<file path="config.mk">
export PLATFORM = asap7
export DESIGN_NAME = clk_div_gen
export DESIGN_NICKNAME = d
export VERILOG_FILES = /design/src/rtl/clk_div_gen.sv
export SDC_FILE = /design/constraint.sdc
export NUM_CORES = 1
export LEC_CHECK = 0
export ABC_AREA = 1
export BUFFER_PORTS_ARGS = -buffer_cell BUFx2_ASAP7_75t_R
export CORE_MARGIN = 0.5
export CORE_UTILIZATION = 57
export CORNER = WC
export DETAILED_ROUTE_END_ITERATION = 16
export MAX_ROUTING_LAYER = M5
export PLACE_DENSITY = 0.79
export SYNTH_ARGS = -nofsm -noshare
export SYNTH_HDL_FRONTEND = slang
export SYNTH_SLANG_ARGS = --single-unit
export TNS_END_PERCENT = 100
</file>
<file path="constraint.sdc">
# times in ps, capacitances in fF
create_clock -name clk -period 1290 [get_ports clk]
set_clock_uncertainty 5 [all_clocks]
set_input_delay 64.5 -clock clk [delete_from_list [all_inputs] [get_ports clk]]
set_output_delay 64.5 -clock clk [all_outputs]
set_load 2 [all_outputs]
</file>
<file path="src/rtl/clk_div_gen.sv">
// Multi-channel clock divider: each channel produces a registered divided clock
// level and a start-of-period tick, with reconfiguration deferred to a period boundary.
module clk_div_gen #(
    parameter int NUM_CH = 4,
    parameter int CNT_W  = 16,
    parameter int CH_W   = (NUM_CH > 1) ? $clog2(NUM_CH) : 1
) (
    input  logic              clk,
    input  logic              rst,
    input  logic              cfg_valid,
    output logic              cfg_ready,
    input  logic [CH_W-1:0]   cfg_ch,
    input  logic [CNT_W-1:0]  cfg_period,
    input  logic [CNT_W-1:0]  cfg_high,
    input  logic [CNT_W-1:0]  cfg_phase,
    output logic              cfg_err,
    input  logic [NUM_CH-1:0] ch_en,
    output logic [NUM_CH-1:0] clk_out,
    output logic [NUM_CH-1:0] tick
);

    logic [CNT_W-1:0] period_q   [NUM_CH];
    logic [CNT_W-1:0] period_d   [NUM_CH];
    logic [CNT_W-1:0] high_q     [NUM_CH];
    logic [CNT_W-1:0] high_d     [NUM_CH];
    logic [CNT_W-1:0] phase_q    [NUM_CH];
    logic [CNT_W-1:0] phase_d    [NUM_CH];
    logic [CNT_W-1:0] cnt_q      [NUM_CH];
    logic [CNT_W-1:0] cnt_d      [NUM_CH];
    logic [CNT_W-1:0] shPeriod_q [NUM_CH];
    logic [CNT_W-1:0] shPeriod_d [NUM_CH];
    logic [CNT_W-1:0] shHigh_q   [NUM_CH];
    logic [CNT_W-1:0] shHigh_d   [NUM_CH];
    logic [CNT_W-1:0] shPhase_q  [NUM_CH];
    logic [CNT_W-1:0] shPhase_d  [NUM_CH];
    logic [CNT_W-1:0] highEff    [NUM_CH];

    logic [NUM_CH-1:0] en_q, en_d;
    logic [NUM_CH-1:0] pending_q, pending_d;
    logic [NUM_CH-1:0] clkOut_q, clkOut_d;
    logic [NUM_CH-1:0] tick_q, tick_d;
    logic [NUM_CH-1:0] chSel, wrEn, wrapHit, applyEn;

    logic cfgErr_q, cfgErr_d;
    logic cfgLegal, cfgAccept, cfgReady;

    assign cfgLegal = (cfg_period >= CNT_W'(2)) && (cfg_high != '0) &&
                      (cfg_high < cfg_period) && (cfg_phase < cfg_period);

    // Out-of-range channel numbers are accepted and dropped so the port never stalls.
    always_comb begin
        chSel    = '0;
        cfgReady = 1'b1;
        for (int i = 0; i < NUM_CH; i++) begin
            if (cfg_ch == CH_W'(i)) begin
                chSel[i] = 1'b1;
                cfgReady = !pending_q[i];
            end
        end
    end

    assign cfgAccept = cfg_valid && cfgReady;
    assign cfgErr_d  = cfgAccept && !cfgLegal;
    assign cfg_ready = cfgReady;
    assign cfg_err   = cfgErr_q;
    assign clk_out   = clkOut_q;
    assign tick      = tick_q;

    always_comb begin
        wrEn    = '0;
        wrapHit = '0;
        applyEn = '0;
        en_d      = en_q;
        pending_d = pending_q;
        clkOut_d  = clkOut_q;
        tick_d    = tick_q;
        for (int i = 0; i < NUM_CH; i++) begin
            period_d[i]   = period_q[i];
            high_d[i]     = high_q[i];
            phase_d[i]    = phase_q[i];
            cnt_d[i]      = cnt_q[i];
            shPeriod_d[i] = shPeriod_q[i];
            shHigh_d[i]   = shHigh_q[i];
            shPhase_d[i]  = shPhase_q[i];
            highEff[i]    = high_q[i];

            wrEn[i]    = cfgAccept && cfgLegal && chSel[i];
            wrapHit[i] = en_q[i] && (cnt_q[i] == period_q[i] - CNT_W'(1));
            // A stopped channel has no boundary to wait for, so it takes the shadow at once.
            applyEn[i] = pending_q[i] && (!ch_en[i] || wrapHit[i]);

            if (applyEn[i]) begin
                period_d[i]  = shPeriod_q[i];
                high_d[i]    = shHigh_q[i];
                phase_d[i]   = shPhase_q[i];
                highEff[i]   = shHigh_q[i];
                pending_d[i] = 1'b0;
            end
            if (wrEn[i]) begin
                shPeriod_d[i] = cfg_period;
                shHigh_d[i]   = cfg_high;
                shPhase_d[i]  = cfg_phase;
                pending_d[i]  = 1'b1;
            end

            if (ch_en[i]) begin
                en_d[i] = 1'b1;
                if (!en_q[i]) begin
                    cnt_d[i] = phase_q[i];
                end else if (wrapHit[i]) begin
                    cnt_d[i] = '0;
                end else begin
                    cnt_d[i] = cnt_q[i] + CNT_W'(1);
                end
                clkOut_d[i] = (cnt_d[i] < highEff[i]);
                tick_d[i]   = (cnt_d[i] == '0);
            end else begin
                en_d[i]     = 1'b0;
                cnt_d[i]    = '0;
                clkOut_d[i] = 1'b0;
                tick_d[i]   = 1'b0;
            end
        end
    end

    always_ff @(posedge clk) begin
        if (rst) begin
            en_q      <= '0;
            pending_q <= '0;
            clkOut_q  <= '0;
            tick_q    <= '0;
            cfgErr_q  <= 1'b0;
            for (int i = 0; i < NUM_CH; i++) begin
                period_q[i]   <= CNT_W'(2);
                high_q[i]     <= CNT_W'(1);
                phase_q[i]    <= '0;
                cnt_q[i]      <= '0;
                shPeriod_q[i] <= CNT_W'(2);
                shHigh_q[i]   <= CNT_W'(1);
                shPhase_q[i]  <= '0;
            end
        end else begin
            en_q      <= en_d;
            pending_q <= pending_d;
            clkOut_q  <= clkOut_d;
            tick_q    <= tick_d;
            cfgErr_q  <= cfgErr_d;
            for (int i = 0; i < NUM_CH; i++) begin
                period_q[i]   <= period_d[i];
                high_q[i]     <= high_d[i];
                phase_q[i]    <= phase_d[i];
                cnt_q[i]      <= cnt_d[i];
                shPeriod_q[i] <= shPeriod_d[i];
                shHigh_q[i]   <= shHigh_d[i];
                shPhase_q[i]  <= shPhase_d[i];
            end
        end
    end

endmodule

</file>
==> Word-level counts from Yosys, hierarchy flattened <==
Memories as Yosys holds them, arrays and structs flattened.
Index checks and enable logic that the tools add are counted.
W data, S select, Z words.
{ "word_totals": {"register_bits": 17, "latch_bits": 0, "mem_bits_rw": 448, "mem_bits_ro": 0, "in_bits": 57, "out_inout_bits": 10, "wordCells": 211, "mem_count": 7} }
{ "op_classes": {"n_addsub": 8, "mul": 0, "n_div": 0, "n_lt_le_gt_ge": 7, "eq_ne": 7, "shifts": 0, "n_mux": 91, "n_bitwise": 32, "n_reduce_logical": 45} }
{ "memory_table": {"columns": ["name", "depth", "width", "read_ports", "rd_clocked_by_memory_dff", "write_ports", "line", "text"], "rows": [
  ["cnt_q", 4, 16, 4, 0, 4, "28", "logic [CNT_W-1:0] cnt_q [NUM_CH];"],
  ["high_q", 4, 16, 4, 0, 4, "24", "logic [CNT_W-1:0] high_q [NUM_CH];"],
  ["period_q", 4, 16, 4, 0, 4, "22", "logic [CNT_W-1:0] period_q [NUM_CH];"],
  ["phase_q", 4, 16, 4, 0, 4, "26", "logic [CNT_W-1:0] phase_q [NUM_CH];"],
  ["shHigh_q", 4, 16, 4, 0, 4, "32", "logic [CNT_W-1:0] shHigh_q [NUM_CH];"],
  ["shPeriod_q", 4, 16, 4, 0, 4, "30", "logic [CNT_W-1:0] shPeriod_q [NUM_CH];"],
  ["+1 memories", null, null, null, null, null, null, null]
]} }
{ "ops": {"columns": ["op", "n"], "rows": [
  ["$mux W16", 68],
  ["$lt A16 B16 Y1", 6],
  ["$add A16 B1 Y16 const B", 4],
  ["$eq A16 B16 Y1", 4],
  ["$logic_not A16 Y1", 4],
  ["$sub A16 B1 Y16 const B", 4],
  ["$or A1 B1 Y1", 28],
  ["$mux W1", 23],
  ["$logic_and A1 B1 Y1", 18],
  ["$ge A16 B2 Y1 const B", 1],
  ["$reduce_bool A16 Y1", 1],
  ["$logic_not A1 Y1", 9],
  ["$reduce_bool A2 Y1", 4],
  ["$reduce_or A2 Y1", 4],
  ["$eq A2 B2 Y1 const B", 2],
  ["$logic_or A1 B1 Y1", 4],
  ["$not A1 Y1", 4],
  ["$eq A2 B1 Y1 const B", 1],
  ["$logic_not A2 Y1", 1]
]} }

==> Longest topological paths before layout <==
Gate-level depths: netlist of the first run.
{ "depth": {"word_depth": 10, "ltp_mapped": 22, "depth_no_buf": 20} }

==> Worst setup path before layout of the first run <==
Ideal clock, no wire load.
{ "synth_path": {"kind": "register -> register", "from": "memory period_q[0][7]", "to": "register clkOut_q[0] (netlist: clk_out[0])", "arrival_ps": 746.8, "required_time_ps": 1255.0, "setup_slack_ps": 508.2, "stages_incl_launch_ff": 19, "path_buffers": 1, "synth_period_minus_slack_ps": 781.8, "cell_sequence": "DFFHQNx1 > NAND2x1 > NOR2x1 > NAND2x1 > NOR3x2 > NAND2x1 > XOR2x2 > AND2x2 > AND2x2 > AOI21x1 > NOR2x2 > BUFx6f > NAND2x2 > NAND2x1 > XOR2x2 > NOR2x1 > NAND2x1 > NOR2x1 > AOI21x1"} }
{ "synth_rtl": {"columns": ["element", "line", "text"], "rows": [
  ["from (decl)", "22", null],
  ["to (signal assigned)", "145", "clkOut_q <= clkOut_d;"],
  ["to (decl)", "40", "logic [NUM_CH-1:0] clkOut_q, clkOut_d;"]
]} }

==> results.sh, run 1 <==
export IMPL_rows=99
export IMPL_netlist_instances=3335
export IMPL_hold_start="cfg_phase[0]"
export IMPL_drv_cap=0
export IMPL_start_kind="register"
export IMPL_utilization=0.598
export IMPL_postCtsSetupRepairBufs=0
export IMPL_final_common_cell="AOI21x1"
export IMPL_ant_nets=0
export IMPL_rrSetupSlack_ps=246
export IMPL_m3_length_um=4350
export IMPL_nNetsFinal=3369
export IMPL_yosysUniqueCellTypes=38
export IMPL_syn_avg_cell_area_um2=0.124
export IMPL_io_pins=67
export IMPL_rsz0062_at_grt="false"
export IMPL_start_util=0.577
export IMPL_die_w_um=28.0
export IMPL_drt_iter0_drc=545
export IMPL_die_h_um=28.0
export IMPL_vias=27700
export IMPL_layout_common_cells="480 x AOI21x1, 468 x NOR2x1, 464 x DFFHQNx1"
export IMPL_min_period_over_period=0.809
export IMPL_wirelength_um=8760
export IMPL_cts_resized_gates=0
export IMPL_grt_ovfl_total=0
export IMPL_fillers=3614
export IMPL_synth_seq_cells=465
export IMPL_maxSlewHeadroom=0.103
export IMPL_min_period_ps=1044
export IMPL_setup_worst_path_start="period_q[2][1]$_SDFFE_PP1P_"
export IMPL_switching_share=0.266
export IMPL_power_density_nw_per_um2=1630
export IMPL_crit_top_cell="NAND2x1"
export IMPL_critical_path_max_fanout=28
export IMPL_hp_class="in -> reg"
export IMPL_grt_max_degree=95
export IMPL_cts_buffers=26
export IMPL_p_int_mw=0.508
export IMPL_peakVddDrop_v=0.00176
export IMPL_dieArea_um2=782
export IMPL_p_clk_frac=0.356
export IMPL_dp_cells=3470
export IMPL_combPwrFrac=0.132
export IMPL_worstReg2RegStart="period_q[2][1]$_SDFFE_PP1P_"
export IMPL_path_cells="NAND3x1 -> NOR2x1 -> XOR2x2 -> XOR2x2 -> NAND2x1 -> AOI21x1 -> NAND2x1 -> OAI21x1 -> NAND2x2 -> BUFx2 -> NAND2x1 -> AOI21x1 -> NOR2x1 -> NOR2x1 -> NAND2x1 -> OAI21x1 -> AOI21x1"
export IMPL_grt_pass1_vias=25600
export IMPL_fin_setup_tns_ps=0
export IMPL_cts_max_path_buffers=3
export IMPL_wl_per_cell_um=2.45
export IMPL_ys_warnings_count=1
export IMPL_hold_viol=0
export IMPL_clock_latency_ps=148
export IMPL_status="completed"
export IMPL_yosys_area_top_type="DFFHQNx1"
export IMPL_finalSetupViolCount=0
export IMPL_globalplace_congestion=0.671
export IMPL_clkSlewWorstSetupHoldPaths_ps=29
export IMPL_hpwl_um=6380
export IMPL_worstPathRequired_ps=1418
export IMPL_ys_seq_area_frac=0.327
export IMPL_layout_cells_non_filler=3579
export IMPL_drc=0
export IMPL_timing_hold_ws_ps=0.984
export IMPL_max_freq_ghz=0.958
export IMPL_p_switching_mw=0.186
export IMPL_slowest_stage="NAND2x2"
export IMPL_cpPeakStageDelay_ps=122
export IMPL_wl_m2_um=3350
export IMPL_crit_path_end_kind="register"
export IMPL_htree_num_levels=1
export IMPL_wl_m4_um=877
export IMPL_clock_sinks=465
export IMPL_cts_root_buf="BUFx8"
export IMPL_synth_top_cell_area_share=0.327
export IMPL_syn_nets=3392
export IMPL_coreArea_um2=719
export IMPL_io_buffer_count=66
export IMPL_synth_area_leaders="DFFHQNx1 33%, AOI21x1 14%, NOR2x1 9.9%, OAI21x1 7.6%, NAND2x1 5.8%"
export IMPL_grt_pass1_wl_um=13500
export IMPL_maxSlewViolCount=0
export IMPL_vias_per_cell=7.74
export IMPL_drive_gt1_frac=0.149
export IMPL_p_seq_frac=0.511
export IMPL_grtUsageTotal=0.172
export IMPL_area_growth_pct=3.69
export IMPL_cts_tree="built"
export IMPL_worst_endpoint_arrival_ps=1172
export IMPL_power_leakage_nw=5630
export IMPL_diodes=0
export IMPL_cts_hold_buf=59
export IMPL_worstMarginPinSlew_ps=287
export IMPL_first_pass_iters=4
export IMPL_synthesis_area_um2=415
export IMPL_worstSetupPathType="reg -> reg"
synthesized netlist by cell type (all sizes together):
master / count
AO221: 1
AOI21: 480
OA21: 34
AND2: 69
OR5: 6
AND3: 76
AO21: 273
OR2: 7
DFFHQN: 465
OAI21: 271
XOR2: 104
AO32: 1
NAND2: 290
NOR2: 474
OA22: 3
AOI211: 2
OR4: 19
MAJ: 4
OR3: 16
INV: 341
OA211: 4
AO22: 6
AND4: 11
OAI22: 7
NAND3: 85
BUF: 211
XNOR2: 32
AOI22: 7
AO31: 5
NOR3: 31
stage by stage:
step	total power, mW	setup slack (ps)	area (um2)
after floorplan	0.445	508	415
after global placement	0.457	282	414
after detailed placement	0.458	271	414
after CTS	0.699	265	430
after global routing	0.714	216	430
final	0.699	246	430
kinds of logic after synthesis:
kind of cell	count (synthesis)	share of synthesized area
fa+ha+maj	4	0.00127
compound gates	1094	0.291
simple gates	1084	0.254
buf+inv	552	0.0747
flops	465	0.327
xor+xnor	136	0.0527
power groups by stage:
stage	clock network [mW]	logic [mW]	registers, mW
floorplan	0	0.0781	0.367
global placement	0	0.0881	0.369
detailed placement	0	0.0893	0.369
CTS	0.250	0.0919	0.358
global route	0.260	0.0964	0.357
finish	0.249	0.0926	0.357
per-layer routing:
metal,part of all wire,GRT usage,vias to the layer above
M7,0,-,-
M6,0,-,0
M5,0.020,0.0169,0
M4,0.10,0.0171,151
M3,0.50,0.275,1361
M2,0.38,0.331,15400
M1,-,-,10800
sequential cells by signal (all words and copies together), names as in the netlist:
signal and count:
shPhase_q 64, en_q 4, tick 4, cnt_q 64
shHigh_q 64, clk_out 4, period_q 64, shPeriod_q 64
high_q 64, cfg_err 1, phase_q 64, pending_q 4
worst max-delay path, delay by kind of cell (launching register included):
kind	cells	cell delay (ps)
simple gates	9	471
compound gates	5	202
flops	1	120
buf+inv	1	116
xor+xnor	2	105
final timing paths:
kind,end,depth (start not counted)
worst max-delay path,clk_out[2]$_SDFF_PP0_,17
worst min-delay path,shPhase_q[2][0]$_SDFFE_PP0P_,4
worst max register to register,clk_out[2]$_SDFF_PP0_,17
worst min register to register,period_q[1][12]$_SDFFE_PP0P_,1
area by class of cell:
type	count	area (um2)	area share
Multi-Input combinational cell	2318	248	0.577
Sequential cell	465	136	0.315
Inverter	341	15.0	0.0350
Timing Repair Buffer	160	12.3	0.0287
Clock buffer	35	9.49	0.0221
Tap cell	248	7.23	0.0168
Clock inverter	12	2.11	0.00492
Note: power is estimated with default switching activity, not from simulation.
==> run 2, diff against run 1 <==
Settings changed: ABC_AREA 1 to 0.
Clock period 1290 ps to 1025 ps, I/O delays scaled along.
==> results.sh, run 2 <==
export IMPL_status="completed"
export IMPL_worstPathRequired_ps=1150
export IMPL_cts_max_path_buffers=3
export IMPL_ys_warnings_count=1
export IMPL_wirelength_um=7460
export IMPL_worstSetupEndpoint="phase_q[3][14]$_SDFFE_PP0P_"
export IMPL_ys_seq_area_frac=0.367
export IMPL_rows=94
export IMPL_hpwl_um=5140
export IMPL_netlist_instances=2902
export IMPL_worstSetupPathType="reg -> reg"
export IMPL_vias_per_cell=8.19
export IMPL_vias=23800
export IMPL_crit_family="simple AND/OR/NAND/NOR gates"
export IMPL_diodes=0
export IMPL_r2r_worst_path_cells=10
export IMPL_critical_path_max_fanout=63
export IMPL_syn_avg_cell_area_um2=0.127
export IMPL_clkSlewWorstSetupHoldPaths_ps=24
export IMPL_ys_top_cells_by_count="465 x DFFHQNx1, 456 x BUFx2, 403 x NAND2x1"
export IMPL_rsz0062_at_grt="false"
export IMPL_synth_async_sr_flop_share=0
export IMPL_power_density_nw_per_um2=2390
export IMPL_drive_gt1_frac=0.365
export IMPL_p_seq_frac=0.510
export IMPL_path_cells="AND4x1 -> AND4x1 -> XNOR2x2 -> OR5x1 -> OR5x1 -> NAND2x1 -> BUFx2 -> BUFx5 -> NAND2x1 -> OA211x2"
export IMPL_die_h_um=26.4
export IMPL_grt_pass1_wl_um=11300
export IMPL_grtUsageTotal=0.162
export IMPL_combPwrFrac=0.105
export IMPL_hp_class="in -> reg"
export IMPL_power_leakage_nw=5030
export IMPL_clock_sinks=465
export IMPL_cpPeakStageDelay_ps=155
export IMPL_peakVddDrop_v=0.00136
export IMPL_cts_tree="built"
export IMPL_synth_area_leaders="DFFHQNx1 37%, OA211x2 11%, NAND2x1 9.6%, BUFx2 9.0%, XNOR2x2 3.5%"
export IMPL_htree_num_levels=1
export IMPL_io_buffer_count=66
export IMPL_yosysMostFrequentCell="DFFHQNx1"
export IMPL_final_common_cell="DFFHQNx1"
export IMPL_crit_path_end_kind="register"
export IMPL_clock_latency_ps=141
export IMPL_ant_nets=0
export IMPL_hold_depth=3
export IMPL_placed_cell_area_um2=349
export IMPL_rrSetupSlack_ps=102
export IMPL_start_util=0.573
export IMPL_switching_share=0.229
export IMPL_path_buf_inv=2
export IMPL_worst_endpoint_arrival_ps=1048
export IMPL_layout_common_cells="465 x DFFHQNx1, 403 x NAND2x1, 334 x OA211x2"
export IMPL_yosys_area_top_type="DFFHQNx1"
export IMPL_cts_resized_gates=0
export IMPL_cts_root_buf="BUFx8"
export IMPL_dieArea_um2=699
export IMPL_grt_pass1_vias=21200
export IMPL_grt_max_degree=86
export IMPL_hold_viol=0
export IMPL_p_clk_frac=0.385
export IMPL_min_period_ps=923
export IMPL_die_w_um=26.4
export IMPL_drt_iter0_drc=900
export IMPL_globalplace_congestion=0.641
export IMPL_first_pass_iters=4
export IMPL_p_int_mw=0.670
export IMPL_setup_worst_path_start="period_q[3][1]$_SDFFE_PP1P_"
export IMPL_maxSlewHeadroom=0.120
export IMPL_yosysUniqueCellTypes=50
export IMPL_coreArea_um2=644
export IMPL_drv_cap=0
export IMPL_max_freq_ghz=1.08
export IMPL_synthesis_area_um2=369
export IMPL_utilization=0.570
export IMPL_final_area_um2=367
export IMPL_worstMarginPinSlew_ps=281
export IMPL_p_switching_mw=0.201
export IMPL_area_growth_pct=-0.462
export IMPL_start_kind="register"
export IMPL_grt_ovfl_total=0
export IMPL_postCtsSetupRepairBufs=0
export IMPL_maxSlewViolCount=0
export IMPL_synth_seq_cells=465
export IMPL_cts_buffers=26
export IMPL_ys_flop_type="DFFHQNx1"
export IMPL_slowest_stage="AND4x1"
export IMPL_cp_num_cells=10
export IMPL_syn_nets=2959
export IMPL_worst_r2r_endpoint="phase_q[3][14]$_SDFFE_PP0P_"
export IMPL_min_period_over_period=0.900
export IMPL_synth_top_cell_area_share=0.367
export IMPL_worstReg2RegStart="period_q[3][1]$_SDFFE_PP1P_"
export IMPL_drc=0
export IMPL_wl_per_cell_um=2.57
export IMPL_fin_setup_tns_ps=0
export IMPL_io_pins=67
export IMPL_nNetsFinal=2701
export IMPL_finalSetupViolCount=0
run 2: cell types whose count changed in the layout (fill, tap and decap cells not counted), sizes merged, moves of 32 or more:
cell   before  now
AND2       69  123
AND4       11   45
OR3        16   55
OR2         7   39
OA211       4  334
NAND3      85   12
NAND2     290  404
XOR2      104   52
INV       349  225
NOR2      474   92
AOI21     480   40
XNOR2      32   83
OAI21     271   38
AO21      273   88
run 2: kinds of logic after synthesis:
family,share of synthesized area
adders and majority gates,0.00924
buffers and inverters,0.120
AOI/OAI and AO/OA,0.212
xor gates and xnor gates,0.0588
DFF,0.367
and+or+nand+nor,0.232
run 2: power groups by stage:
stage / Combinational [mW] / Clock, mW / Sequential (mW)
after CTS: 0.0907 / 0.339 / 0.447
after global placement: 0.0854 / 0 / 0.461
after detailed placement: 0.0865 / 0 / 0.461
after floorplan: 0.0782 / 0 / 0.459
final: 0.0918 / 0.338 / 0.447
after global routing: 0.0956 / 0.351 / 0.447
run 2: how the worst min path moves through the flow:
stage / from / endpoint / slack, ps
after floorplan: cfg_valid / cfg_err$_SDFF_PP0_ / 72
after global placement: rst / pending_q[1]$_SDFFE_PP0P_ / 82
after detailed placement: rst / pending_q[1]$_SDFFE_PP0P_ / 82
after CTS: cfg_phase[5] / shPhase_q[2][5]$_SDFFE_PP0P_ / 0.08
after global routing: cfg_phase[14] / shPhase_q[0][14]$_SDFFE_PP0P_ / 0.05
final: cfg_high[2] / shHigh_q[3][2]$_SDFFE_PP0P_ / 4
run 2: layer usage:
metal | routed length [um] | up-vias | GRT usage
M1 | - | 9121 | -
M2 | 2780 | 13100 | 0.308
M3 | 3700 | 1377 | 0.259
M4 | 797 | 130 | 0.0194
M5 | 181 | 0 | 0.0189
M6 | 0 | 0 | -
M7 | 0 | - | -
run 2: worst reg2reg max path: stages, from the launching register on:
cell and delay (ps):
DFFHQNx1 107, AND4x1 156, AND4x1 84, XNOR2x2 62, OR5x1 74, OR5x1 97, NAND2x1 28, BUFx2 71
BUFx5 102, NAND2x1 64, OA211x2 61
run 2: metrics by stage:
stage | worst slack [ps] | cells | total power [mW] | hold WS, ps
floorplan | 205 | 2902 | 0.538 | 72.1
global placement | 132 | 2767 | 0.547 | 81.8
detailed placement | 120 | 2767 | 0.548 | 81.7
CTS | 116 | 2890 | 0.877 | 0.0819
global route | 79.4 | 2900 | 0.893 | 0.0508
finish | 102 | 2900 | 0.876 | 4.14
run 2: layout make-up:
cell class / count / area, um2
clock buffer: 41 / 11.6
clock inverter: 7 / 0.569
fill: 3066 / 277
inverter: 218 / 9.58
multi-input combinational: 1751 / 189
sequential: 465 / 136
tap: 236 / 6.88
timing repair buffer: 182 / 13.9
run 2: timing repair:
action	in CTS	in global routing
endpoints found under the hold margin	199	17
setup endpoints to repair	0	0
hold buffers	75	10
==> run 3, diff against run 2 <==
Settings changed: CORE_UTILIZATION 57 to 45, GPL_ROUTABILITY_DRIVEN set to 0, PLACE_DENSITY 0.79 to 0.66, SKIP_CTS_REPAIR_TIMING set to 1.
==> results.sh, run 3 (synthesis gave the netlist of run 2 again) <==
export IMPL_status="completed"
export IMPL_dp_cells=2797
export IMPL_crit_family="simple AND/OR/NAND/NOR gates"
export IMPL_crit_path_end_kind="register"
export IMPL_peakVddDrop_v=0.00144
export IMPL_wirelength_um=7900
export IMPL_dieArea_um2=879
export IMPL_grt_pass1_wl_um=11500
export IMPL_nNetsFinal=2702
export IMPL_worst_r2r_endpoint="period_q[3][0]$_SDFFE_PP0P_"
export IMPL_maxSlewViolCount=0
export IMPL_cts_max_path_buffers=3
export IMPL_power_leakage_nw=5000
export IMPL_ant_nets=0
export IMPL_drt_iter0_drc=776
export IMPL_grt_max_degree=105
export IMPL_clock_sinks=465
export IMPL_vias_per_cell=8.07
export IMPL_r2r_worst_path_cells=9
export IMPL_grt_ovfl_total=0
export IMPL_drc=0
export IMPL_min_period_over_period=0.903
export IMPL_worstPathRequired_ps=1149
export IMPL_drive_gt1_frac=0.365
export IMPL_htree_num_levels=1
export IMPL_rrSetupSlack_ps=100
export IMPL_cts_buffers=26
export IMPL_hp_class="in -> reg"
export IMPL_start_kind="register"
export IMPL_clock_latency_ps=143
export IMPL_hold_depth=3
export IMPL_finalSetupViolCount=0
export IMPL_worstSetupEndpoint="period_q[3][0]$_SDFFE_PP0P_"
export IMPL_fin_setup_tns_ps=0
export IMPL_drv_cap=0
export IMPL_vias=23600
export IMPL_worstSetupPathType="reg -> reg"
export IMPL_cts_tree="built"
export IMPL_critical_path_max_fanout=43
export IMPL_power_mw=0.859
export IMPL_worstMarginPinSlew_ps=286
export IMPL_grt_pass1_vias=20800
export IMPL_first_pass_iters=4
export IMPL_hpwl_um=5430
export IMPL_slowest_stage="AND4x1"
export IMPL_hold_viol=0
export IMPL_worst_endpoint_arrival_ps=1050
export IMPL_io_buffer_count=66
export IMPL_cp_num_cells=9
export IMPL_layout_cells_non_filler=2927
export IMPL_min_period_ps=925
export IMPL_timing_hold_ws_ps=6.34
export IMPL_io_pins=67
export IMPL_diodes=0
export IMPL_cpPeakStageDelay_ps=156
export IMPL_area_growth_pct=-0.474
export IMPL_rows=105
export IMPL_die_w_um=29.6
export IMPL_final_common_cell="DFFHQNx1"
export IMPL_power_density_nw_per_um2=2340
export IMPL_rsz0062_at_grt="false"
export IMPL_grtUsageTotal=0.133
export IMPL_cts_root_buf="BUFx8"
export IMPL_maxSlewHeadroom=0.107
export IMPL_layout_common_cells="465 x DFFHQNx1, 403 x NAND2x1, 334 x OA211x2"
export IMPL_wl_per_cell_um=2.70
export IMPL_path_buf_inv=1
export IMPL_max_freq_ghz=1.08
export IMPL_path_cells="AND4x1 -> AND4x1 -> XNOR2x2 -> OR5x1 -> OR5x1 -> NAND2x1 -> BUFx3 -> NAND2x1 -> OA211x2"
export IMPL_hold_start="cfg_high[15]"
export IMPL_die_h_um=29.6
export IMPL_start_util=0.456
export IMPL_clkSlewWorstSetupHoldPaths_ps=26
export IMPL_worstReg2RegStart="period_q[3][1]$_SDFFE_PP1P_"
export IMPL_setup_worst_path_start="period_q[3][1]$_SDFFE_PP1P_"
export IMPL_coreArea_um2=810
==> run 3: cell count changes in the layout (fill, tap and decap cells not counted), sizes merged <==
cell	previous run	this run
CKINVDC	0	2
INV	225	223
==> run 3: report_power, final <==
part	switching (mW)	internal (mW)
clock network	0.149	0.170
registers	0.00727	0.438
logic	0.0478	0.0418
==> run 3: worst min-delay path by stage <==
stage	end	slack [ps]
after CTS	cfg_err$_SDFF_PP0_	-34
after global placement	high_q[2][4]$_SDFF_PP0_	95
final	shHigh_q[2][15]$_SDFFE_PP0P_	6
after detailed placement	high_q[0][0]$_SDFF_PP1_	95
after floorplan	cfg_err$_SDFF_PP0_	72
after global routing	shHigh_q[3][15]$_SDFFE_PP0P_	0.3
==> run 3: routing by layer <==
metal,global-route usage,wire length (um),part of all wire,vias up
M1,-,-,-,9123
M2,0.256,3140,0.40,13200
M3,0.209,3830,0.48,1170
M4,0.0151,749,0.095,110
M5,0.0148,181,0.023,0
M6,-,0,0,0
M7,-,0,0,-
==> run 3: metrics by stage <==
| stage | utilization | cell area (um2) | worst slack (ps) |
|---|---|---|---|
| 2_1_floorplan | - | 369 | 205 |
| 3_3_place_gp | 0.432 | 350 | 128 |
| 3_5_place_dp | 0.432 | 350 | 117 |
| 4_1_cts | 0.446 | 361 | 112 |
| 5_1_grt | 0.454 | 367 | 71.2 |
| 6_report | 0.454 | 367 | 99.6 |
==> run 3: layout make-up <==
cell class | count | area (um2)
repair buffers | 183 | 13.7
multi-input cells | 1751 | 189
inverters | 218 | 9.58
well taps | 263 | 7.67
clock inverters | 7 | 1.09
fillers | 3937 | 442
flip-flops and latches | 465 | 136
clock buffers | 40 | 10.4
==> run 3: worst reg2reg max path, delay by kind of cell, from the launching register on <==
| kind | cells | stage delay (ps) |
|---|---|---|
| simple gates | 6 | 554 |
| buf+inv | 1 | 126 |
| flops | 1 | 107 |
| xor+xnor | 1 | 62 |
| compound gates | 1 | 61 |
